The PDK used here is IHP SG13G2 with a modified .lib file: the timing, capacitance and power values were changed, while the .lef, .gds and wire RC files are unchanged. All results below are for the modified .lib, and differ from what the original PDK gives.

### config.mk
export PLATFORM = ihp-sg13g2
export DESIGN_NAME = bytebeat_voice_bank
export DESIGN_NICKNAME = d
export VERILOG_FILES = /design/src/rtl/bytebeat_voice_bank.sv
export SDC_FILE = /design/constraint.sdc
export NUM_CORES = 1
export LEC_CHECK = 0
export BUFFER_PORTS_ARGS = -buffer_cell sg13g2_buf_2
export CORE_MARGIN = 20
export CORE_UTILIZATION = 61
export DETAILED_ROUTE_END_ITERATION = 8
export GPL_TIMING_DRIVEN = 0
export LIB_FILES = /design/modified/sg13g2_stdcell_typ_1p20V_25C.lib
export PLACE_DENSITY = 0.78
export SLEW_MARGIN = 20
export SYNTH_ARGS = -nofsm -noshare
export SYNTH_HDL_FRONTEND = slang
export SYNTH_SLANG_ARGS = --single-unit
export TNS_END_PERCENT = 100
### constraint.sdc
create_clock -name clk -period 2.9 [get_ports clk]
set_input_delay 0.29 -clock clk [delete_from_list [all_inputs] [get_ports clk]]
set_output_delay 0.29 -clock clk [all_outputs]
set_load 0.03 [all_outputs]
### src/rtl/bytebeat_voice_bank.sv
// bytebeat_voice_bank
//   Multi-channel bytebeat engine. A prescaler produces a one-cycle sample
//   strobe (tick) every DIV clocks; each enabled channel advances its time
//   counter t on the tick edge (E), evaluates one of four formulas at E+1,
//   and the averaged mix of all channel samples is loaded at E+2.
//   Every channel also drives a PWM pin from its current sample.
//
// Optional build macro: BYTEBEAT_SYNC_EN adds the 'sync' input, which
//   zeroes the prescaler and all time counters on the next edge.
//
// Ports:
//   clk, reset        clock, synchronous active-high reset
//   sync              (BYTEBEAT_SYNC_EN only) restart prescaler and t
//   a, b, c, d        shared 4-bit knobs
//   mode              2 bits per channel formula select
//   ch_en             per-channel enable
//   mix_out/mix_vld   averaged mix stream, mix_rdy from the consumer
//   overrun, ovf_clr  sticky overwrite flag and its clear
//   pwm_out           per-channel PWM audio
//
// Stream handshake (mix_out / mix_vld / mix_rdy):
//   A transfer happens on any edge with mix_vld=1 and mix_rdy=1. mix_vld then
//   drops unless a new mix loads on that same edge. While mix_vld=1 and
//   mix_rdy=0, mix_out holds, except that a new mix still overwrites it and
//   raises overrun. overrun stays set until ovf_clr; a set on the same edge
//   as a clear wins.
module bytebeat_voice_bank #(
  parameter int NUM_CH   = 4,
  parameter int SAMPLE_W = 8,
  parameter int T_W      = 16,
  parameter int DIV      = 512
) (
  input  logic                  clk,
  input  logic                  reset,
`ifdef BYTEBEAT_SYNC_EN
  input  logic                  sync,
`endif
  input  logic [3:0]            a,
  input  logic [3:0]            b,
  input  logic [3:0]            c,
  input  logic [3:0]            d,
  input  logic [2*NUM_CH-1:0]   mode,
  input  logic [NUM_CH-1:0]     ch_en,
  output logic [SAMPLE_W-1:0]   mix_out,
  output logic                  mix_vld,
  input  logic                  mix_rdy,
  output logic                  overrun,
  input  logic                  ovf_clr,
  output logic [NUM_CH-1:0]     pwm_out
);

  localparam int CH_W  = $clog2(NUM_CH);
  localparam int PS_W  = $clog2(DIV);
  localparam int SUM_W = SAMPLE_W + CH_W;

  logic [PS_W-1:0]     presc;
  logic                tick;
  logic                tick_q1;   // high during the cycle before edge E+1
  logic                tick_q2;   // high during the cycle before edge E+2
  logic                sync_i;
  logic [T_W-1:0]      t      [NUM_CH];
  logic [SAMPLE_W-1:0] f_val  [NUM_CH];
  logic [SAMPLE_W-1:0] sample [NUM_CH];
  logic [SAMPLE_W-1:0] cmp    [NUM_CH];
  logic [SAMPLE_W-1:0] cnt;
  logic [SUM_W-1:0]    sum;
  logic [SAMPLE_W-1:0] mix_next;
  logic                unused_knobs;

`ifdef BYTEBEAT_SYNC_EN
  assign sync_i = sync;
`else
  assign sync_i = 1'b0;
`endif

  // c[3] and d[3:2] do not feed any formula.
  assign unused_knobs = &{1'b0, c[3], d[3:2]};

  assign tick = (presc == PS_W'(DIV - 1));

  // Only the low SAMPLE_W bits of each formula are kept, and those bits of
  // a product depend only on the low bits of its operands, so computing the
  // products at T_W bits gives the same result as the full-width product.
  function automatic logic [SAMPLE_W-1:0] eval_formula(
    input logic [1:0]     m,
    input logic [T_W-1:0] tv,
    input logic [3:0]     ka,
    input logic [3:0]     kb,
    input logic [2:0]     kc,
    input logic [1:0]     kd
  );
    logic [T_W-1:0] mul_a;
    logic [T_W-1:0] mul_b;
    mul_a = tv * T_W'({1'b0, ka} + 5'd1);
    mul_b = tv * T_W'({1'b0, kb} + 5'd1);
    case (m)
      2'd0:    return SAMPLE_W'(mul_a & (tv >> ({2'b0, kb[1:0]} + 4'd5)));
      2'd1:    return SAMPLE_W'(tv ^ (tv >> ({1'b0, kc} + 4'd1)));
      2'd2:    return SAMPLE_W'((tv >> ({2'b0, kd} + 4'd3)) | mul_b);
      default: return SAMPLE_W'(tv & (tv >> 8));
    endcase
  endfunction

  always_comb begin
    for (int i = 0; i < NUM_CH; i++) begin
      f_val[i] = eval_formula(mode[2*i +: 2], t[i], a, b, c[2:0], d[1:0]);
    end
  end

  always_comb begin
    sum = '0;
    for (int i = 0; i < NUM_CH; i++) begin
      sum = sum + SUM_W'(sample[i]);
    end
    mix_next = SAMPLE_W'(sum >> CH_W);
  end

  // Prescaler, time counters and the tick pipeline. sync overrides tick and
  // also cancels the pending sample/mix strobes of a coinciding tick.
  always_ff @(posedge clk) begin
    if (reset) begin
      presc   <= '0;
      tick_q1 <= 1'b0;
      tick_q2 <= 1'b0;
      for (int i = 0; i < NUM_CH; i++) t[i] <= '0;
    end else begin
      tick_q1 <= tick & ~sync_i;
      tick_q2 <= tick_q1;
      if (sync_i || tick) presc <= '0;
      else                presc <= presc + PS_W'(1);
      for (int i = 0; i < NUM_CH; i++) begin
        if (sync_i)                t[i] <= '0;
        else if (tick && ch_en[i]) t[i] <= t[i] + T_W'(1);
      end
    end
  end

  // Sample registers: knobs and mode are only looked at on this edge.
  always_ff @(posedge clk) begin
    if (reset) begin
      for (int i = 0; i < NUM_CH; i++) sample[i] <= '0;
    end else if (tick_q1) begin
      for (int i = 0; i < NUM_CH; i++) sample[i] <= ch_en[i] ? f_val[i] : '0;
    end
  end

  // Mix output register and stream handshake.
  always_ff @(posedge clk) begin
    if (reset) begin
      mix_out <= '0;
      mix_vld <= 1'b0;
      overrun <= 1'b0;
    end else begin
      if (tick_q2) begin
        mix_out <= mix_next;
        mix_vld <= 1'b1;
      end else if (mix_vld && mix_rdy) begin
        mix_vld <= 1'b0;
      end
      if (tick_q2 && mix_vld && !mix_rdy) overrun <= 1'b1;
      else if (ovf_clr)                   overrun <= 1'b0;
    end
  end

  // PWM: compares reload only while the counter sits at its maximum, so a
  // new duty starts cleanly with the next period.
  always_ff @(posedge clk) begin
    if (reset) begin
      cnt     <= '0;
      pwm_out <= '0;
      for (int i = 0; i < NUM_CH; i++) cmp[i] <= '0;
    end else begin
      cnt <= cnt + SAMPLE_W'(1);
      for (int i = 0; i < NUM_CH; i++) begin
        if (cnt == '1) cmp[i] <= sample[i];
        pwm_out[i] <= (cnt < cmp[i]);
      end
    end
  end

endmodule
### ihp-sg13g2_excerpts/config.mk
# Some lines of ihp-sg13g2/config.mk
# A value set with ?= is a default, which the design's own settings replace.
export DONT_USE_CELLS += \
sg13g2_lgcp_1 \
sg13g2_sighold \
sg13g2_slgcp_1 \
sg13g2_dfrbp_2
export IO_PLACER_V ?= Metal2
export IO_PLACER_H ?= Metal3
export MIN_ROUTING_LAYER    ?= Metal2
export MAX_ROUTING_LAYER    ?= Metal5
### ihp-sg13g2_excerpts/tech.lef
# Some lines of ihp-sg13g2/lef/sg13g2_tech.lef
LAYER Metal2
  TYPE ROUTING ;
  DIRECTION VERTICAL ;
  PITCH 0.48 ;
  WIDTH 0.20 ;
END Metal2
LAYER Metal3
  TYPE ROUTING ;
  DIRECTION HORIZONTAL ;
  PITCH 0.42 ;
  WIDTH 0.20 ;
END Metal3
LAYER Metal4
  TYPE ROUTING ;
  DIRECTION VERTICAL ;
  PITCH 0.48 ;
  WIDTH 0.20 ;
END Metal4
LAYER Metal5
  TYPE ROUTING ;
  DIRECTION HORIZONTAL ;
  PITCH 0.42 ;
  WIDTH 0.20 ;
END Metal5
# Some lines of ihp-sg13g2/lef/sg13g2_stdcell.lef
SITE CoreSite
  CLASS CORE ;
  SIZE 0.48 BY 3.78 ;
END CoreSite
### ihp-sg13g2_excerpts/setRC.tcl
# Some lines of ihp-sg13g2/setRC.tcl
# Resistance in kohm and capacitance in pF, per um of wire. Final timing uses extracted values instead.
set_layer_rc -layer Metal2 -resistance 2.53519E-03 -capacitance 1.69121E-04
set_layer_rc -layer Metal3 -resistance 1.54329E-03 -capacitance 1.82832E-04
set_layer_rc -layer Metal4 -resistance 6.31424E-04 -capacitance 1.66454E-04
set_layer_rc -layer Metal5 -resistance 6.84051E-04 -capacitance 8.57431E-05
set_wire_rc -signal -resistance 2.07259E-03 -capacitance 1.73072E-04
set_wire_rc -clock -resistance 2.48603E-03 -capacitance 1.44812E-04
### ihp-sg13g2_excerpts/modified/cells.lib
/* modified .lib (not the original values) */
/* Excerpt of the modified library that the flow read. Cells: for some kinds of gate, the type with
   the most total area after synthesis of the first run. It also covers part of the worst setup path
   after layout of the first run. Some of that path's arcs have their delay table, with only the
   index points near the path's slews and loads. Where several tables fit an arc's edges, the
   slowest sets its delay; tables that set no delay on this path are left out. Further tables are
   examples, with their first few index points only. Other cells, attributes and tables are omitted.
   */
/* /design/modified/sg13g2_stdcell_typ_1p20V_25C.lib (modified) */
library (sg13g2_stdcell_typ_1p20V_25C) {
  delay_model : table_lookup;
  capacitive_load_unit (1,pf);
  leakage_power_unit : "1pW";
  time_unit : "1ns";
  voltage_unit : "1V";
  nom_voltage : 1.2;
  power_lut_template (POWER_7x7ds1) {
    variable_1 : input_transition_time;
    variable_2 : total_output_net_capacitance;
  }
  lu_table_template (TIMING_DELAY_7x7ds1) {
    variable_1 : input_net_transition;
    variable_2 : total_output_net_capacitance;
  }
  power_lut_template (passive_POWER_7x1ds1) {
    variable_1 : input_transition_time;
  }
  cell (sg13g2_a21oi_1) {
    area : 9.072;
    cell_leakage_power : 211.782;
    pin (Y) {
      direction : "output";
      function : "!((A1*A2)+B1)";
      max_capacitance : 0.3;
    }
    pin (A1) {
      direction : "input";
      capacitance : 0.00298378;
    }
    pin (A2) {
      direction : "input";
      capacitance : 0.003019;
    }
    pin (B1) {
      direction : "input";
      capacitance : 0.00284951;
    }
  }
  cell (sg13g2_a221oi_1) {
    area : 14.5152;
    pin (Y) {
      direction : "output";
      function : "!((A1*A2)+(B1*B2)+C1)";
      max_capacitance : 0.3;
      timing () {
        related_pin : "B1";
        timing_sense : negative_unate;
        timing_type : combinational;
        when : "(A1 * !A2 * B2 * !C1)";
        cell_rise (TIMING_DELAY_7x7ds1) {
          index_1 ("0.0186, 0.0966, 0.174");
          index_2 ("0.001, 0.0234");
          values ( \
            "0.099253, 0.308081", \
            "0.126989, 0.338988", \
            "0.147249, 0.365994" \
          );
        }
      }
    }
    pin (A1) {
      direction : "input";
      capacitance : 0.00293688;
    }
    pin (A2) {
      direction : "input";
      capacitance : 0.00297245;
    }
    pin (B1) {
      direction : "input";
      capacitance : 0.00289528;
    }
    pin (B2) {
      direction : "input";
      capacitance : 0.00299038;
    }
    pin (C1) {
      direction : "input";
      capacitance : 0.00282734;
    }
  }
  cell (sg13g2_and2_1) {
    area : 9.072;
    cell_leakage_power : 313.751;
    pin (X) {
      direction : "output";
      function : "(A*B)";
      max_capacitance : 0.3;
      timing () {
        related_pin : "A";
        timing_sense : positive_unate;
        timing_type : combinational;
        cell_rise (TIMING_DELAY_7x7ds1) {
          index_1 ("0.0186, 0.0966, 0.174");
          index_2 ("0.001, 0.0234");
          values ( \
            "0.0769051, 0.156695", \
            "0.114245, 0.195164", \
            "0.138749, 0.220626" \
          );
        }
      }
    }
    pin (A) {
      direction : "input";
      capacitance : 0.00231373;
    }
    pin (B) {
      direction : "input";
      capacitance : 0.00230787;
    }
  }
  cell (sg13g2_buf_1) {
    area : 7.2576;
    cell_leakage_power : 124.658;
    pin (X) {
      direction : "output";
      function : "A";
      max_capacitance : 0.3;
    }
    pin (A) {
      direction : "input";
      capacitance : 0.00255763;
    }
  }
  cell (sg13g2_buf_2) {
    area : 9.072;
    pin (X) {
      direction : "output";
      function : "A";
      max_capacitance : 0.6;
      timing () {
        related_pin : "A";
        timing_sense : positive_unate;
        timing_type : combinational;
        cell_rise (TIMING_DELAY_7x7ds1) {
          index_1 ("0.0186, 0.0966, 0.174, 0.3294");
          index_2 ("0.001, 0.0468, 0.078");
          values ( \
            "0.0482187, 0.108534, 0.146172", \
            "0.0804172, 0.141662, 0.179258", \
            "0.10125, 0.163769, 0.201423", \
            "0.131401, 0.197557, 0.234598" \
          );
        }
      }
    }
    pin (A) {
      direction : "input";
      capacitance : 0.00295976;
    }
  }
  cell (sg13g2_dfrbpq_1) {
    area : 48.9888;
    cell_leakage_power : 816.826;
    pin (Q) {
      direction : "output";
      function : "IQ";
      max_capacitance : 0.3;
      timing () {
        related_pin : "CLK";
        timing_sense : non_unate;
        timing_type : rising_edge;
        cell_rise (TIMING_DELAY_7x7ds1) {
          index_1 ("0.0186, 0.0966");
          index_2 ("0.001, 0.0234, 0.039");
          values ( \
            "0.107855, 0.152874, 0.182762", \
            "0.133779, 0.179194, 0.209162" \
          );
        }
      }
    }
    pin (CLK) {
      direction : "input";
      capacitance : 0.00232653;
      internal_power () {
        rise_power (passive_POWER_7x1ds1) {
          index_1 ("0.0186, 0.0966");
          values ( \
            "0.0151341, 0.0146049" \
          );
        }
      }
    }
    pin (D) {
      direction : "input";
      capacitance : 0.00119248;
    }
    pin (RESET_B) {
      direction : "input";
      capacitance : 0.00427279;
    }
    ff (IQ,IQN) {
      clear : "RESET_B'";
      clocked_on : "CLK";
      next_state : "D";
    }
  }
  cell (sg13g2_inv_1) {
    area : 5.4432;
    cell_leakage_power : 81.9042;
    pin (Y) {
      direction : "output";
      function : "!(A)";
      max_capacitance : 0.3;
      timing () {
        related_pin : "A";
        timing_sense : negative_unate;
        timing_type : combinational;
        cell_rise (TIMING_DELAY_7x7ds1) {
          index_1 ("0.0186, 0.0966");
          index_2 ("0.001, 0.0234, 0.039");
          values ( \
            "0.0246776, 0.101876, 0.153764", \
            "0.0478001, 0.152855, 0.20681" \
          );
        }
      }
    }
    pin (A) {
      direction : "input";
      capacitance : 0.00329757;
    }
  }
  cell (sg13g2_mux2_1) {
    area : 18.144;
    pin (X) {
      direction : "output";
      function : "(!S*A0)+(S*A1)";
      max_capacitance : 0.3;
      timing () {
        related_pin : "S";
        timing_sense : negative_unate;
        timing_type : combinational;
        when : "(A0 * !A1)";
        cell_fall (TIMING_DELAY_7x7ds1) {
          index_1 ("0.174, 0.3294");
          index_2 ("0.001, 0.0234");
          values ( \
            "0.15268, 0.204731", \
            "0.176788, 0.228913" \
          );
        }
      }
    }
    pin (A0) {
      direction : "input";
      capacitance : 0.00316983;
    }
    pin (A1) {
      direction : "input";
      capacitance : 0.00328846;
    }
    pin (S) {
      direction : "input";
      capacitance : 0.00575735;
    }
  }
  cell (sg13g2_mux4_1) {
    area : 38.1024;
    cell_leakage_power : 906.701;
    pin (X) {
      direction : "output";
      function : "(A0*(!S0*!S1))+(A1*(S0*!S1))+(A2*(!S0*S1))+(A3*(S0*S1))";
      max_capacitance : 0.3;
    }
    pin (A0) {
      direction : "input";
      capacitance : 0.00317194;
    }
    pin (A1) {
      direction : "input";
      capacitance : 0.0031461;
    }
    pin (A2) {
      direction : "input";
      capacitance : 0.0031704;
    }
    pin (A3) {
      direction : "input";
      capacitance : 0.0032408;
    }
    pin (S0) {
      direction : "input";
      capacitance : 0.00940361;
    }
    pin (S1) {
      direction : "input";
      capacitance : 0.00572058;
    }
  }
  cell (sg13g2_nand2_1) {
    area : 7.2576;
    cell_leakage_power : 101.557;
    pin (Y) {
      direction : "output";
      function : "!(A*B)";
      max_capacitance : 0.3;
      timing () {
        related_pin : "B";
        timing_sense : negative_unate;
        timing_type : combinational;
        cell_fall (TIMING_DELAY_7x7ds1) {
          index_1 ("0.174, 0.3294");
          index_2 ("0.0234, 0.039, 0.0648, 0.108");
          values ( \
            "0.155124, 0.208562, 0.293066, 0.432622", \
            "0.195593, 0.255718, 0.34617, 0.488752" \
          );
        }
      }
    }
    pin (A) {
      direction : "input";
      capacitance : 0.00230874;
    }
    pin (B) {
      direction : "input";
      capacitance : 0.0023825;
    }
  }
  cell (sg13g2_nor2_1) {
    area : 7.2576;
    cell_leakage_power : 126.044;
    pin (Y) {
      direction : "output";
      function : "!(A+B)";
      max_capacitance : 0.3;
      timing () {
        related_pin : "B";
        timing_sense : negative_unate;
        timing_type : combinational;
        cell_rise (TIMING_DELAY_7x7ds1) {
          index_1 ("0.0966, 0.174");
          index_2 ("0.0234, 0.039");
          values ( \
            "0.152391, 0.220036", \
            "0.177337, 0.245947" \
          );
        }
      }
    }
    pin (A) {
      direction : "input";
      capacitance : 0.00319271;
    }
    pin (B) {
      direction : "input";
      capacitance : 0.00306501;
    }
  }
  cell (sg13g2_o21ai_1) {
    area : 9.072;
    cell_leakage_power : 132.972;
    pin (Y) {
      direction : "output";
      function : "!((A1+A2)*B1)";
      max_capacitance : 0.3;
      timing () {
        related_pin : "A1";
        timing_sense : negative_unate;
        timing_type : combinational;
        cell_rise (TIMING_DELAY_7x7ds1) {
          index_1 ("0.0186, 0.0966");
          index_2 ("0.001, 0.0234");
          values ( \
            "0.062831, 0.210209", \
            "0.0896274, 0.24067" \
          );
        }
      }
      internal_power () {
        related_pin : "B1";
        rise_power (POWER_7x7ds1) {
          index_1 ("0.0186, 0.0966, 0.174");
          index_2 ("0.001, 0.0234");
          values ( \
            "0.00226124, 0.00294696", \
            "0.00205646, 0.00263182", \
            "0.00225444, 0.00243867" \
          );
        }
      }
    }
    pin (A1) {
      direction : "input";
      capacitance : 0.00397843;
    }
    pin (A2) {
      direction : "input";
      capacitance : 0.00394191;
    }
    pin (B1) {
      direction : "input";
      capacitance : 0.00378736;
    }
  }
  cell (sg13g2_or2_1) {
    area : 9.072;
    cell_leakage_power : 133.278;
    pin (X) {
      direction : "output";
      function : "(A+B)";
      max_capacitance : 0.3;
    }
    pin (A) {
      direction : "input";
      capacitance : 0.00222187;
    }
    pin (B) {
      direction : "input";
      capacitance : 0.00206741;
    }
  }
  cell (sg13g2_or4_1) {
    area : 14.5152;
    pin (X) {
      direction : "output";
      function : "(A+B+C+D)";
      max_capacitance : 0.3;
      timing () {
        related_pin : "B";
        timing_sense : positive_unate;
        timing_type : combinational;
        cell_fall (TIMING_DELAY_7x7ds1) {
          index_1 ("0.0186, 0.0966");
          index_2 ("0.001, 0.0234");
          values ( \
            "0.183138, 0.270941", \
            "0.20993, 0.29789" \
          );
        }
      }
    }
    pin (A) {
      direction : "input";
      capacitance : 0.00232906;
    }
    pin (B) {
      direction : "input";
      capacitance : 0.00224744;
    }
    pin (C) {
      direction : "input";
      capacitance : 0.00221795;
    }
    pin (D) {
      direction : "input";
      capacitance : 0.00214406;
    }
  }
  cell (sg13g2_tiehi) {
    area : 7.2576;
    cell_leakage_power : 106.842;
    pin (L_HI) {
      direction : "output";
      function : "1";
    }
  }
  cell (sg13g2_xnor2_1) {
    area : 14.5152;
    cell_leakage_power : 451.859;
    pin (Y) {
      direction : "output";
      function : "!(A^B)";
      max_capacitance : 0.3;
      internal_power () {
        related_pin : "B";
        rise_power (POWER_7x7ds1) {
          index_1 ("0.0186, 0.0966");
          index_2 ("0.001, 0.0234");
          values ( \
            "0.00707965, 0.00705022", \
            "0.00677955, 0.00691986" \
          );
        }
      }
    }
    pin (A) {
      direction : "input";
      capacitance : 0.00590288;
    }
    pin (B) {
      direction : "input";
      capacitance : 0.00534273;
    }
  }
  cell (sg13g2_xor2_1) {
    area : 14.5152;
    pin (X) {
      direction : "output";
      function : "(A^B)";
      max_capacitance : 0.3;
      timing () {
        related_pin : "A";
        timing_sense : positive_unate;
        timing_type : combinational;
        when : "!B";
        cell_rise (TIMING_DELAY_7x7ds1) {
          index_1 ("0.0186, 0.0966, 0.174");
          index_2 ("0.001, 0.0234");
          values ( \
            "0.0783006, 0.224148", \
            "0.118485, 0.263594", \
            "0.145637, 0.290057" \
          );
        }
      }
    }
    pin (A) {
      direction : "input";
      capacitance : 0.00603253;
    }
    pin (B) {
      direction : "input";
      capacitance : 0.00539239;
    }
  }
}
The following results are with the modified .lib, not the original.
### Word level (Yosys, flattened, before mapping)

Memories as Yosys holds them, arrays and structs flattened.
Cells that the tools add are included.

* register bits after elaboration: 33
* latch bits: 0
* memory bits (writable): 128
* ROM bits: 0
* input bits: 32
* output and inout port bits: 14
* word-level logic and storage cells: 146
* memories kept: 3

* add/sub/neg operators: 14
* $mul: 8
* div/mod/pow operators: 0
* order comparisons: 4
* equal/unequal tests: 10
* shift operators: 12
* muxes and demuxes: 44
* bitwise gates (word level): 28
* reduce and logical (&&, ||, !) cells: 15

Memories
* t: depth 4, bits a word 16, rd ports 4, clocked after memory_dff 0, write ports 4, RTL line 61 `logic [T_W-1:0] t [NUM_CH];`
* cmp: depth 4, bits a word 8, rd ports 4, clocked after memory_dff 0, write ports 4, RTL line 64 `logic [SAMPLE_W-1:0] cmp [NUM_CH];`
* sample: depth 4, bits a word 8, rd ports 4, clocked after memory_dff 0, write ports 4, RTL line 63 `logic [SAMPLE_W-1:0] sample [NUM_CH];`

Operators with widths (count)
* multiplier 16 x 5 -> 8 bit: 8
* right shift 16 x 4 -> 8 bit: 8
* 2-to-1 mux 8 bit: 12
* one-hot mux 8 bit (3 select lines): 4
* adder 16 x 1 -> 16 bit (second input constant): 4
* bitwise AND 8 bit: 8
* 2-to-1 mux 16 bit: 4
* right shift 16 x 3 -> 8 bit: 4
* less-than comparator 8 bit: 4
* OR 8 bit: 4
* bitwise XOR 8 bit: 4
* 2-to-1 mux 1 bit: 24
* OR 1 bit: 12
* adder 10 x 8 -> 10 bit: 1
* adder 4 x 1 -> 5 bit (second input constant): 2
* adder 9 x 8 -> 10 bit: 1
* adder 8 x 8 -> 9 bit: 1
* adder 9 x 1 -> 9 bit (second input constant): 1
* equality test 9 bit (second input constant): 1
* adder 8 x 1 -> 8 bit (second input constant): 1
* equality test 2 x 1 -> 1 bit (second input constant): 4
* equality test 2 bit (second input constant): 4
* equality test 8 bit (second input constant): 1
* zero test 2 bit: 4
* 7 further kinds: 14

### Depth between registers and ports, before layout

Gate-level depths: netlist of the first run.

* depth after elaboration: 6
* gate-level depth with buffers: 19

### Worst setup path after synthesis of the first run

OpenSTA, ideal clock, no wires.

* kind: input-to-reg
* start: input port b[2]
* end: memory sample[2][7]
* data arrival time: 2.201 ns
* required time: 2.815 ns
* path slack: 0.613 ns
* stages on the path: 18
* path through: buf_4 -> and3_2 -> buf_4 -> xnor2_1 -> buf_2 -> a22oi_1 -> buf_2 -> xnor2_1 -> or4_1 -> buf_1 -> nand2_1 -> xor2_1 -> a22oi_1 -> buf_1 -> o21ai_1 -> and4_1 -> nor3_1 -> or4_1

RTL lines
* start: declaration: RTL line 39 `input logic [3:0] b,`
* end: declaration: RTL line 63

### Use of the excerpt's cells after synthesis of the first run

Cells by type
* dfrbpq_1: count 161, total area 7887.2 sq um
* xnor2_1: count 244, total area 3541.7 sq um
* o21ai_1: count 335, total area 3039.1 sq um
* nand2_1: count 417, total area 3026.4 sq um
* buf_1: count 388, total area 2815.9 sq um
* mux4_1: count 67, total area 2552.9 sq um
* nor2_1: count 337, total area 2445.8 sq um
* a21oi_1: count 219, total area 1986.8 sq um
* mux2_1: count 82, total area 1487.8 sq um
* a221oi_1: count 97, total area 1408.0 sq um
* xor2_1: count 70, total area 1016.1 sq um
* inv_1: count 89, total area 484.4 sq um
* buf_2: count 50, total area 453.6 sq um
* and2_1: count 49, total area 444.5 sq um
* or2_1: count 29, total area 263.1 sq um
* or4_1: count 5, total area 72.6 sq um
* tiehi: count 1, total area 7.3 sq um
* other types (19): count 636, total area 6699.7 sq um
* all cells: count 3276, total area 39632.9 sq um

### Worst setup path after layout of the first run, arc by arc

With extracted wires. A load is pins plus wire; the timer also models wire resistance, so a delay can differ from the table's value at that load.

* kind: input-to-reg
* input arrival: 0.2900 ns

Arcs
* buf_2: pins A->X, transitions rise->rise, input wire delay 0.0000 ns, input transition 0.0001 ns, load 0.0165 pF, arc delay 0.0608 ns, output arrival 0.3509 ns
* buf_4: pins A->X, transitions rise->rise, input wire delay 0.0002 ns, input transition 0.0370 ns, load 0.0305 pF, arc delay 0.0899 ns, output arrival 0.4409 ns
* buf_1: pins A->X, transitions rise->rise, input wire delay 0.0004 ns, input transition 0.0396 ns, load 0.0525 pF, arc delay 0.1762 ns, output arrival 0.6175 ns
* nand2_1: pins B->Y, transitions rise->fall, input wire delay 0.0009 ns, input transition 0.1878 ns, load 0.0428 pF, arc delay 0.2243 ns, output arrival 0.8428 ns
* xnor2_1: pins B->Y, transitions fall->rise, input wire delay 0.0004 ns, input transition 0.2016 ns, load 0.0131 pF, arc delay 0.2022 ns, output arrival 1.0454 ns
* buf_2: pins A->X, transitions rise->rise, input wire delay 0.0002 ns, input transition 0.1700 ns, load 0.0377 pF, arc delay 0.1493 ns, output arrival 1.1949 ns
* buf_1: pins A->X, transitions rise->rise, input wire delay 0.0004 ns, input transition 0.0759 ns, load 0.0505 pF, arc delay 0.1852 ns, output arrival 1.3805 ns
* a22oi_1: pins B2->Y, transitions rise->fall, input wire delay 0.0012 ns, input transition 0.1810 ns, load 0.0125 pF, arc delay 0.1495 ns, output arrival 1.5312 ns
* a221oi_1: pins B1->Y, transitions fall->rise, input wire delay 0.0001 ns, input transition 0.1245 ns, load 0.0034 pF, arc delay 0.1568 ns, output arrival 1.6882 ns
* buf_1: pins A->X, transitions rise->rise, input wire delay 0.0000 ns, input transition 0.1209 ns, load 0.0167 pF, arc delay 0.1170 ns, output arrival 1.8052 ns
* xor2_1: pins A->X, transitions rise->rise, input wire delay 0.0001 ns, input transition 0.0663 ns, load 0.0069 pF, arc delay 0.1413 ns, output arrival 1.9466 ns
* xnor2_1: pins B->Y, transitions rise->rise, input wire delay 0.0001 ns, input transition 0.0922 ns, load 0.0163 pF, arc delay 0.1845 ns, output arrival 2.1311 ns
* a21oi_1: pins B1->Y, transitions rise->fall, input wire delay 0.0004 ns, input transition 0.1778 ns, load 0.0150 pF, arc delay 0.1235 ns, output arrival 2.2550 ns
* nor2_1: pins B->Y, transitions fall->rise, input wire delay 0.0002 ns, input transition 0.1120 ns, load 0.0244 pF, arc delay 0.1614 ns, output arrival 2.4166 ns
* a21oi_1: pins A1->Y, transitions rise->fall, input wire delay 0.0002 ns, input transition 0.1622 ns, load 0.0047 pF, arc delay 0.1088 ns, output arrival 2.5255 ns
* a221oi_1: pins B1->Y, transitions fall->rise, input wire delay 0.0000 ns, input transition 0.0733 ns, load 0.0176 pF, arc delay 0.2751 ns, output arrival 2.8007 ns
* mux2_1: pins S->X, transitions rise->fall, input wire delay 0.0004 ns, input transition 0.2879 ns, load 0.0125 pF, arc delay 0.1970 ns, output arrival 2.9981 ns
* or4_1: pins B->X, transitions fall->fall, input wire delay 0.0004 ns, input transition 0.0487 ns, load 0.0028 pF, arc delay 0.2007 ns, output arrival 3.1991 ns

* data arrival time: 3.1991 ns
* required time: 3.1516 ns
* path slack: -0.0476 ns

The following results are with the modified .lib, not the original.
==> flow_summary.yaml, run 1 <==
clock_network:
  clkTransAtPathRegs_ns: 0.02
  cts_made_buffers: 49
  clk_path_buf_depth: 3
  root_buffer: "buf_8"
  cts.sinks: 161
  cts_tree: "done"
  h-tree-depth: 5
  cts.hold.buffers_added: 0
  insertion_delay_ns: 0.34
finish:
  final_cell_mix: "buf_1 (644), nand2_1 (417), nor2_1 (336), o21ai_1 (335), xnor2_1 (244)"
  instances_no_fill: 3794
  area_growth_pct: 12.65
  nNetsFinal: 3827
  drive_gt1_share_pct: 4.771
  layout.area.seq_sq_um: 7887
  antennaDiodeCount: 0
  final.fill_count: 3278
  design_area_sq_um: 44650
  multi_input_area_sq_um: 27770
  final_common_cell: "buf_1"
synthesis:
  yosysTopAreaCellShare_pct: 19.90
  ys_types: 36
  ys_seq_area_share_pct: 19.90
  synth_comb_area_leader: "simple AND/OR/NAND/NOR gates"
  synthMuxAreaShare_pct: 10.20
  syn_inst: 3276
  ys_dominant_reg_cell: "dfrbpq_1"
  ys_top_cells_by_area: "dfrbpq_1 (20%), xnor2_1 (8.9%), o21ai_1 (7.7%), nand2_1 (7.6%), buf_1 (7.1%)"
  synthSimpleGateAreaFrac_pct: 26.48
  syn_area_per_cell_sq_um: 12.10
  yosysTopAreaCell: "dfrbpq_1"
  ys.warnings.count: 1
  syn-cell-area_sq_um: 39640
  synth-xor-area-share_pct: 11.50
  synth-seq-cells: 161
  synth_compound_area_share_pct: 21.88
power_and_ir_drop:
  p_per_area_nw_per_um2: 171.2
  p_leak_nw: 2366
  peakVddDrop_v: 0.006755
  finalPower_w: 0.007646
global_routing:
  grt_pass1_vias: 25280
  grt_pass1_wl_microns: 195000
  overflow: 0
  grt_usage_pct: 20.12
  antenna_found_initial: 0
  grt_max_degree: 17
sta:
  clock.fmax_mhz: 339.3
  hold_viol_final: 0
  period_share_pct: 101.6
  max_slew_margin_pct: 79.40
  tightest_slew_ns: 0.5166
  drv_fanout: 1
  finClkSkew_ns: 0.008964
  final-setup-viol-count: 2
  fin_setup_tns_ns: -0.09503
  setup_slack_ns: -0.04756
  maxSlewViolCount: 0
  min_period_ns: 2.948
drt:
  wirelength_microns: 135900
  wl_per_cell_microns: 35.82
  via_per_inst: 7.408
  firstDrtPassIters: 7
  drt-initial-drc-count: 3406
  drtAntennaViolNets: 0
  via_count: 28110
  drcViolationCount: 0
place:
  placed_area_sq_um: 42970
  dp.cells: 3729
  dp_hpwl_microns: 111500
  place.gp.congestion: 0.6226
  portBuffers: 24
critical_path:
  end_kind: "register"
  crit_path_start_kind: "input pin"
  path_cells: "buf_2, buf_4, buf_1, nand2_1, xnor2_1, buf_2, buf_1, a22oi_1, a221oi_1, buf_1, xor2_1, xnor2_1, a21oi_1, nor2_1, a21oi_1, a221oi_1, mux2_1, or4_1"
  r2r_cells: 16
  path_max_fanout: 8
  cp.arrival_ns: 3.20
  path_delay_family: "compound AO/OA/AOI/OAI gates"
  critical_path_buf_inv_count: 6
  cp_data_required_time_ns: 3.15
  crit_top_cell: "buf_1"
  slowest_stage: "a221oi_1"
  timing.rr.start: "t[2][1]"
  critical_path_class: "in -> reg"
  r2r_end: "sample[2][7]"
  path_depth: 18
  max_stage_delay_ns: 0.28
  r2r_slack_ns: 0.08
status:
  violations: "max-fanout violations, negative setup slack"
  outcome: "finished with violations"
floorplan:
  die_x_microns: 294.9
  initial_core_util_pct: 62.45
  coreArea_sq_um: 63470
  fp-row-count: 66
  ios: 46
  die_area_sq_um: 86970
  die_y_microns: 294.9
  n_tap_cell: 0
run:
  cap_violations: 0
min_path:
  hp-class: "in -> reg"
  hold_depth: 3
  hold_start: "ovf_clr"
  whs_endpoint: "overrun"
## per-layer routing
metal	global-route usage (%)	routed length, microns	vias up
Metal1	-	-	12340
Metal2	41.92	49290	12300
Metal3	32.62	58090	3022
Metal4	5.858	23250	448
Metal5	1.361	5262	-
## synthesized netlist by cell type, types with 2 or more instances
cell type	count
or3_1	12
and3_1	11
inv_1	89
buf_1	388
nand3b_1	13
nor2_1	337
nor3_1	74
buf_8	2
nand2_1	417
xnor2_1	244
a21oi_2	3
inv_2	4
nand4_1	29
nor4_1	31
a22oi_1	119
mux2_1	82
a21o_1	71
and2_1	49
nand2b_1	59
dfrbpq_1	161
mux4_1	67
nor2b_1	44
o21ai_1	335
buf_2	50
nand3_1	129
and4_1	17
a221oi_1	97
and3_2	6
a21oi_1	219
or2_1	29
buf_4	10
or4_1	5
xor2_1	70
## kinds of logic (layout without fill, tap and decap cells)
group / after synthesis / count (layout)
flops: 161 / 161
xor+xnor: 314 / 314
other cells: 1 / 161
buf+inv: 543 / 901
compound gates: 844 / 844
simple gates: 1264 / 1264
mux: 149 / 149
## registers in the layout, summed over array words and instances (netlist names), 4 cells and up
name / cells
t: 64
cmp: 32
cnt: 8
mix_out: 8
sample: 32
pwm_out: 4
presc: 9
## through the flow
step | util [%] | worst slack [ns] | hold WS (ns)
2_1_floorplan | - | 0.6134 | 0.1863
3_3_place_gp | 64.63 | -0.1656 | 0.2092
3_5_place_dp | 67.70 | -0.8536 | 0.2132
4_1_cts | 70.13 | 0.01577 | 0.07850
5_1_grt | 70.35 | -0.004115 | 0.08903
6_report | 70.35 | -0.04756 | 0.1192
## how the worst max path moves through the flow
stage	startpoint	to	slack (ns)
detailed placement	b[0]	sample[0][0]	-0.85
floorplan	b[2]	sample[2][7]	0.61
global placement	a[0]	sample[0][7]	-0.17
finish	a[0]	sample[2][7]	-0.05
global route	a[0]	sample[3][4]	-0.004
CTS	b[0]	sample[0][0]	0.02
## area by class of cell
type / count / area share (%)
buffer: 450 / 7.757
tie: 161 / 2.617
sequential: 161 / 17.66
inverter: 93 / 1.154
clock buffer: 50 / 3.385
timing repair buffer: 308 / 5.230
multi-input combinational: 2571 / 62.19
## repair_timing
action,CTS,global route
pin swaps,1,7
gates cloned,0,0
setup endpoints to repair,19,27
setup buffers,2,13
resized for setup,7,19
## worst min-delay path, delay by kind of cell
| kind | cells | cell delay [ns] |
|---|---|---|
| AND/OR/NAND/NOR | 1 | 0.05 |
| AO/OA/AOI/OAI | 1 | 0.05 |
| buffers and inverters | 1 | 0.04 |
## power by group
group	total [W]	internal, W	switching, W
clock network	0.00269	0.00184	0.000847
logic	0.000821	0.000282	0.000539
registers	0.00414	0.00414	0.00000271
total	0.00765	0.00626	0.00139
No activity file was read; power rests on OpenSTA's default activity.
==> run 2, diff against run 1 <==
--- a/config.mk
+++ b/config.mk
@@ -6,7 +6,6 @@
 export NUM_CORES = 1
 export LEC_CHECK = 0
 export BUFFER_PORTS_ARGS = -buffer_cell sg13g2_buf_2
-export CORE_MARGIN = 20
 export CORE_UTILIZATION = 61
 export DETAILED_ROUTE_END_ITERATION = 8
 export GPL_TIMING_DRIVEN = 0
The following results are with the modified .lib, not the original.
==> run 2 against run 1 <==
The run still ends with max-fanout violations, negative setup slack unresolved. Utilization down 0.96 points. Via count down 0.77%. Hold slack worse by 0.0031 ns. Flip-flop and latch count unchanged. Maximum frequency up 1.3%. Total power down 0.45%. Non-clock buffer count up 4. Design area up 0.13%. Critical path type unchanged. Critical endpoint is now sample[1][7].
==> flow_summary.yaml, run 2 (same netlist as run 1, synthesis figures left out) <==
critical_path:
  max_stage_delay_ns: 0.21
  path_cells: "buf_2, buf_4, buf_2, nand2_1, xnor2_1, buf_2, buf_1, buf_1, buf_2, nand3_1, o21ai_1, a22oi_1, xnor2_1, xnor2_1, a221oi_1, buf_2, o21ai_1, xnor2_1, a221oi_1, o21ai_1"
  cp.arrival_ns: 3.17
  slowest_stage: "buf_1"
  path_max_fanout: 8
  crit_path_start_kind: "input pin"
  r2r_slack_ns: 0.03
  end_kind: "register"
  timing.rr.start: "t[2][1]"
  r2r_cells: 16
  path_delay_family: "buffers and inverters"
  critical_path_buf_inv_count: 8
  critical_path_class: "in -> reg"
  cp_data_required_time_ns: 3.16
  r2r_end: "sample[2][7]"
  crit_top_cell: "buf_2"
finish:
  area_growth_pct: 12.80
  instances_no_fill: 3798
  nNetsFinal: 3831
  largest_reg_flops: 64
  final_common_cell: "buf_1"
  regMostFlops: "t"
  final_core_util_pct: 69.40
  reg_top3: "t (64), cmp (32), sample (32)"
  antennaDiodeCount: 0
  final_cell_mix: "buf_1 (648), nand2_1 (417), nor2_1 (336), o21ai_1 (335), xnor2_1 (244)"
  drive_gt1_share_pct: 4.739
min_path:
  hold_depth: 3
  hold_start: "ovf_clr"
  hp-class: "in -> reg"
  whs_endpoint: "overrun"
place:
  dp_hpwl_microns: 110700
  place.gp.congestion: 0.6209
  portBuffers: 24
  dp.cells: 3729
sta:
  hold_viol_final: 0
  finClkSkew_ns: 0.02486
  tightest_slew_ns: 0.5033
  clock.fmax_mhz: 343.6
  maxSlewViolCount: 0
  final-setup-viol-count: 2
  max_slew_margin_pct: 79.93
  whs_ns: 0.1161
  drv_fanout: 1
  fin_setup_tns_ns: -0.01937
  min_period_ns: 2.910
  setup_slack_ns: -0.01017
  period_share_pct: 100.4
floorplan:
  n_tap_cell: 0
  initial_core_util_pct: 61.52
  die_area_sq_um: 84050
  ios: 46
  coreArea_sq_um: 64430
  die_x_microns: 289.9
  fp-row-count: 67
  die_y_microns: 289.9
drt:
  drtAntennaViolNets: 0
  via_per_inst: 7.343
  wl_per_cell_microns: 35.23
  via_count: 27890
  wirelength_microns: 133800
  drcViolationCount: 0
  drt-initial-drc-count: 3427
  firstDrtPassIters: 5
clock_network:
  h-tree-depth: 5
  insertion_delay_ns: 0.35
  cts.sinks: 161
  root_buffer: "buf_8"
  clkTransAtPathRegs_ns: 0.02
  cts_made_buffers: 49
  cts_tree: "done"
  cts.hold.buffers_added: 0
  clk_path_buf_depth: 3
global_routing:
  grt_pass1_vias: 25640
  grt_pass1_wl_microns: 192900
  antenna_found_initial: 0
  overflow: 0
  grt_usage_pct: 20.30
  grt_max_degree: 17
power_and_ir_drop:
  p_leak_nw: 2444
  peakVddDrop_v: 0.004986
  p_per_area_nw_per_um2: 170.2
run:
  cap_violations: 0
status:
  violations: "max-fanout violations, negative setup slack"
  outcome: "finished with violations"
==> run 2: changes by cell type in the layout (fill, tap and decap cells not counted) <==
cell / change
buf_1: +4
buf_2: -6
buf_4: +6
inv_1: +1
inv_2: -1
==> run 2: worst register-to-register path, stage delays in order, from the launching register on <==
cell and delay (ns):
dfrbpq_1 0.14, buf_4 0.08, buf_1 0.14, inv_1 0.18
buf_1 0.20, nor2_1 0.19, a22oi_1 0.20, a221oi_1 0.19
buf_1 0.13, xor2_1 0.14, xnor2_1 0.21, a21oi_1 0.15
nor2_1 0.18, a21oi_1 0.11, a221oi_1 0.19, mux2_1 0.18
or4_1 0.20
==> run 2: what timing repair did <==
action | in CTS | in global routing
setup endpoints to repair | 26 | 17
endpoints found under the hold margin | 0 | 0
gates resized for setup | 17 | 14
pin swaps | 3 | 13
setup buffers | 0 | 19
==> run 2: where the power goes <==
part           internal [W]  total, W  switching (W)
logic              0.000283  0.000803       0.000519
registers           0.00414   0.00414     0.00000263
clock network       0.00184   0.00267       0.000830
total               0.00626   0.00761        0.00135
==> run 2: worst max path at each step <==
stage | start | to | slack (ns) | depth (start not counted)
3_5_place_dp | a[0] | sample[0][7] | -0.88 | 19
6_report | a[0] | sample[1][7] | -0.01 | 20
4_1_cts | a[0] | sample[0][7] | 0.004 | 19
5_1_grt | a[0] | sample[1][7] | -0.05 | 20
3_3_place_gp | a[0] | sample[0][7] | -0.12 | 14
2_1_floorplan | b[2] | sample[2][7] | 0.61 | 18
==> run 2: metal layers <==
metal   wire length (microns)  vias up  track usage [%]
Metal4                  27740      353            8.429
Metal2                  49900    12330            45.00
Metal1                      -    12350                -
Metal5                   3203        -           0.5662
Metal3                  52960     2854            29.62
==> run 2: layout make-up <==
class / count / area, sq um
Multi-Input combinational cell: 2571 / 27770
Sequential cell: 161 / 7887
Tie cell: 161 / 1168
Inverter: 93 / 513.5
Timing Repair Buffer: 312 / 2397
Fill cell: 3426 / 19720
Clock buffer: 50 / 1511
Buffer: 450 / 3464
==> run 2: per-stage QoR <==
step | setup slack [ns] | total power [W] | cell area [sq um]
2_1_floorplan | 0.6134 | 0.004627 | 40800
3_5_place_dp | -0.8763 | 0.004921 | 42970
6_report | -0.01017 | 0.007611 | 44710
5_1_grt | -0.04857 | 0.007752 | 44710
4_1_cts | 0.004138 | 0.007571 | 44510
3_3_place_gp | -0.1166 | 0.004834 | 41020
==> run 3, diff against run 2 <==
--- a/config.mk
+++ b/config.mk
@@ -7,6 +7,7 @@
 export LEC_CHECK = 0
 export BUFFER_PORTS_ARGS = -buffer_cell sg13g2_buf_2
 export CORE_UTILIZATION = 61
+export CTS_BUF_LIST = sg13g2_buf_16
 export DETAILED_ROUTE_END_ITERATION = 8
 export GPL_TIMING_DRIVEN = 0
 export LIB_FILES = /design/modified/sg13g2_stdcell_typ_1p20V_25C.lib
The following results are with the modified .lib, not the original.
==> run 3 against run 2 <==
The run still ends with max-fanout violations, negative setup slack unresolved. Wire length grew 0.73%. Total power grew 14%. Sequential power is essentially flat. Design area grew 1.7%. Highest routed layer unchanged. Global-route usage grew 0.076 points. Flip-flop and latch count is the same. First-iteration DRC count grew 8.7%. Largest power group unchanged. Critical endpoint is now sample[2][7].
==> flow_summary.yaml, run 3 (same netlist as run 1, synthesis figures left out) <==
status:
  outcome: "finished with violations"
  violations: "max-fanout violations, negative setup slack"
global_routing:
  grt_pass1_wl_microns: 193500
  grt_max_degree: 17
  antenna_found_initial: 0
  overflow: 0
  grt_usage_pct: 20.37
  grt_pass1_vias: 25650
clock_network:
  insertion_delay_ns: 0.27
  cts.sinks: 161
  root_buffer: "buf_16"
  clkTransAtPathRegs_ns: 0.02
  cts_made_buffers: 49
  cts.hold.buffers_added: 0
  clk_path_buf_depth: 3
  h-tree-depth: 5
  cts_tree: "done"
drt:
  drt-initial-drc-count: 3724
  via_count: 28140
  wl_per_cell_microns: 35.43
  drtAntennaViolNets: 0
  via_per_inst: 7.398
  firstDrtPassIters: 6
  wirelength_microns: 134800
  drcViolationCount: 0
floorplan:
  ios: 46
  fp-row-count: 67
  n_tap_cell: 0
  die_area_sq_um: 84050
  coreArea_sq_um: 64430
  initial_core_util_pct: 61.52
  die_x_microns: 289.9
  die_y_microns: 289.9
finish:
  final_core_util_pct: 70.60
  final.fill_count: 3340
  drive_gt1_share_pct: 4.942
  reg_top3: "t (64), cmp (32), sample (32)"
  antennaDiodeCount: 0
  final_common_cell: "buf_1"
  area_growth_pct: 14.75
  regMostFlops: "t"
  nNetsFinal: 3837
  final_cell_mix: "buf_1 (645), nand2_1 (417), nor2_1 (337), o21ai_1 (335), xnor2_1 (244)"
  largest_reg_flops: 64
  design_area_sq_um: 45490
sta:
  drv_fanout: 1
  maxSlewViolCount: 0
  final-setup-viol-count: 4
  period_share_pct: 102.3
  fin_setup_tns_ns: -0.1538
  max_slew_margin_pct: 80.78
  clock.fmax_mhz: 337.1
  min_period_ns: 2.966
  setup_slack_ns: -0.06640
  tightest_slew_ns: 0.4819
  hold_viol_final: 0
  finClkSkew_ns: 0.02571
critical_path:
  end_kind: "register"
  path_cells: "buf_4, buf_1, inv_1, buf_1, nor2_1, a22oi_1, a221oi_1, buf_1, xor2_1, xnor2_1, a21oi_1, nor2_1, a21oi_1, a221oi_1, mux2_1, or4_1"
  critical_path_buf_inv_count: 5
  r2r_slack_ns: -0.07
  slowest_stage: "nor2_1"
  path_delay_family: "compound AO/OA/AOI/OAI gates"
  crit_top_cell: "buf_1"
  crit_path_start_kind: "register"
  critical_path_class: "reg -> reg"
  max_stage_delay_ns: 0.25
  path_max_fanout: 8
  cp_data_required_time_ns: 3.09
  cp.arrival_ns: 3.16
place:
  place.gp.congestion: 0.6209
  dp_hpwl_microns: 110700
  placed_area_sq_um: 42970
  portBuffers: 24
power_and_ir_drop:
  p_leak_nw: 2388
  p_per_area_nw_per_um2: 190.8
  peakVddDrop_v: 0.006781
run:
  cap_violations: 0
min_path:
  hp-class: "in -> reg"
[run 3: per-stage QoR]
stage / cells / total power [W] / worst slack (ns) / hold slack, ns
6_report: 3804 / 0.008678 / -0.06640 / 0.2067
5_1_grt: 3804 / 0.008811 / -0.01124 / 0.1356
4_1_cts: 3781 / 0.008637 / 0.006466 / 0.1573
3_5_place_dp: 3729 / 0.004921 / -0.8763 / 0.2185
3_3_place_gp: 3460 / 0.004834 / -0.1166 / 0.2118
2_1_floorplan: 3436 / 0.004627 / 0.6134 / 0.1863
[run 3: worst register-to-register path, stage delays in order (launching register included)]
cell	delay (ns)
dfrbpq_1	0.13
buf_4	0.08
buf_1	0.14
inv_1	0.18
buf_1	0.22
nor2_1	0.25
a22oi_1	0.24
a221oi_1	0.19
buf_1	0.13
xor2_1	0.15
xnor2_1	0.19
a21oi_1	0.14
nor2_1	0.19
a21oi_1	0.11
a221oi_1	0.19
mux2_1	0.17
or4_1	0.19
[run 3: per-layer routing]
| layer | up-vias | wire length [microns] | track usage [%] |
|---|---|---|---|
| Metal5 | - | 2760 | 0.5499 |
| Metal4 | 335 | 29040 | 8.363 |
| Metal3 | 3026 | 53630 | 29.71 |
| Metal2 | 12410 | 49350 | 45.31 |
| Metal1 | 12370 | - | - |
[run 3: area by class of cell]
class	instances	area [sq um]	share of cell area (%)
Buffer	450	3469	7.627
Multi-Input combinational cell	2571	27770	61.05
Clock buffer	49	2223	4.887
Clock inverter	1	5.443	0.01197
Sequential cell	161	7887	17.34
Inverter	93	515.3	1.133
Tie cell	161	1168	2.569
Timing Repair Buffer	318	2449	5.385
[run 3: worst paths after layout]
path,from,endpoint,cells past startpoint
setup / recovery,t[2][1],sample[2][7],16
hold / removal,ovf_clr,overrun,3
setup reg to reg,t[2][1],sample[2][7],16
hold reg to reg,cmp[0][8],cmp[0][8],2
[run 3: timing repair]
action	CTS	global route
setup buffers	2	23
gates resized for setup	22	17
pin swaps	5	17
setup endpoints to repair	31	19
[run 3: power by group]
part	switching, W	total (W)	internal (W)
logic	0.000520	0.000805	0.000284
clock network	0.000984	0.00373	0.00274
registers	0.00000272	0.00414	0.00414
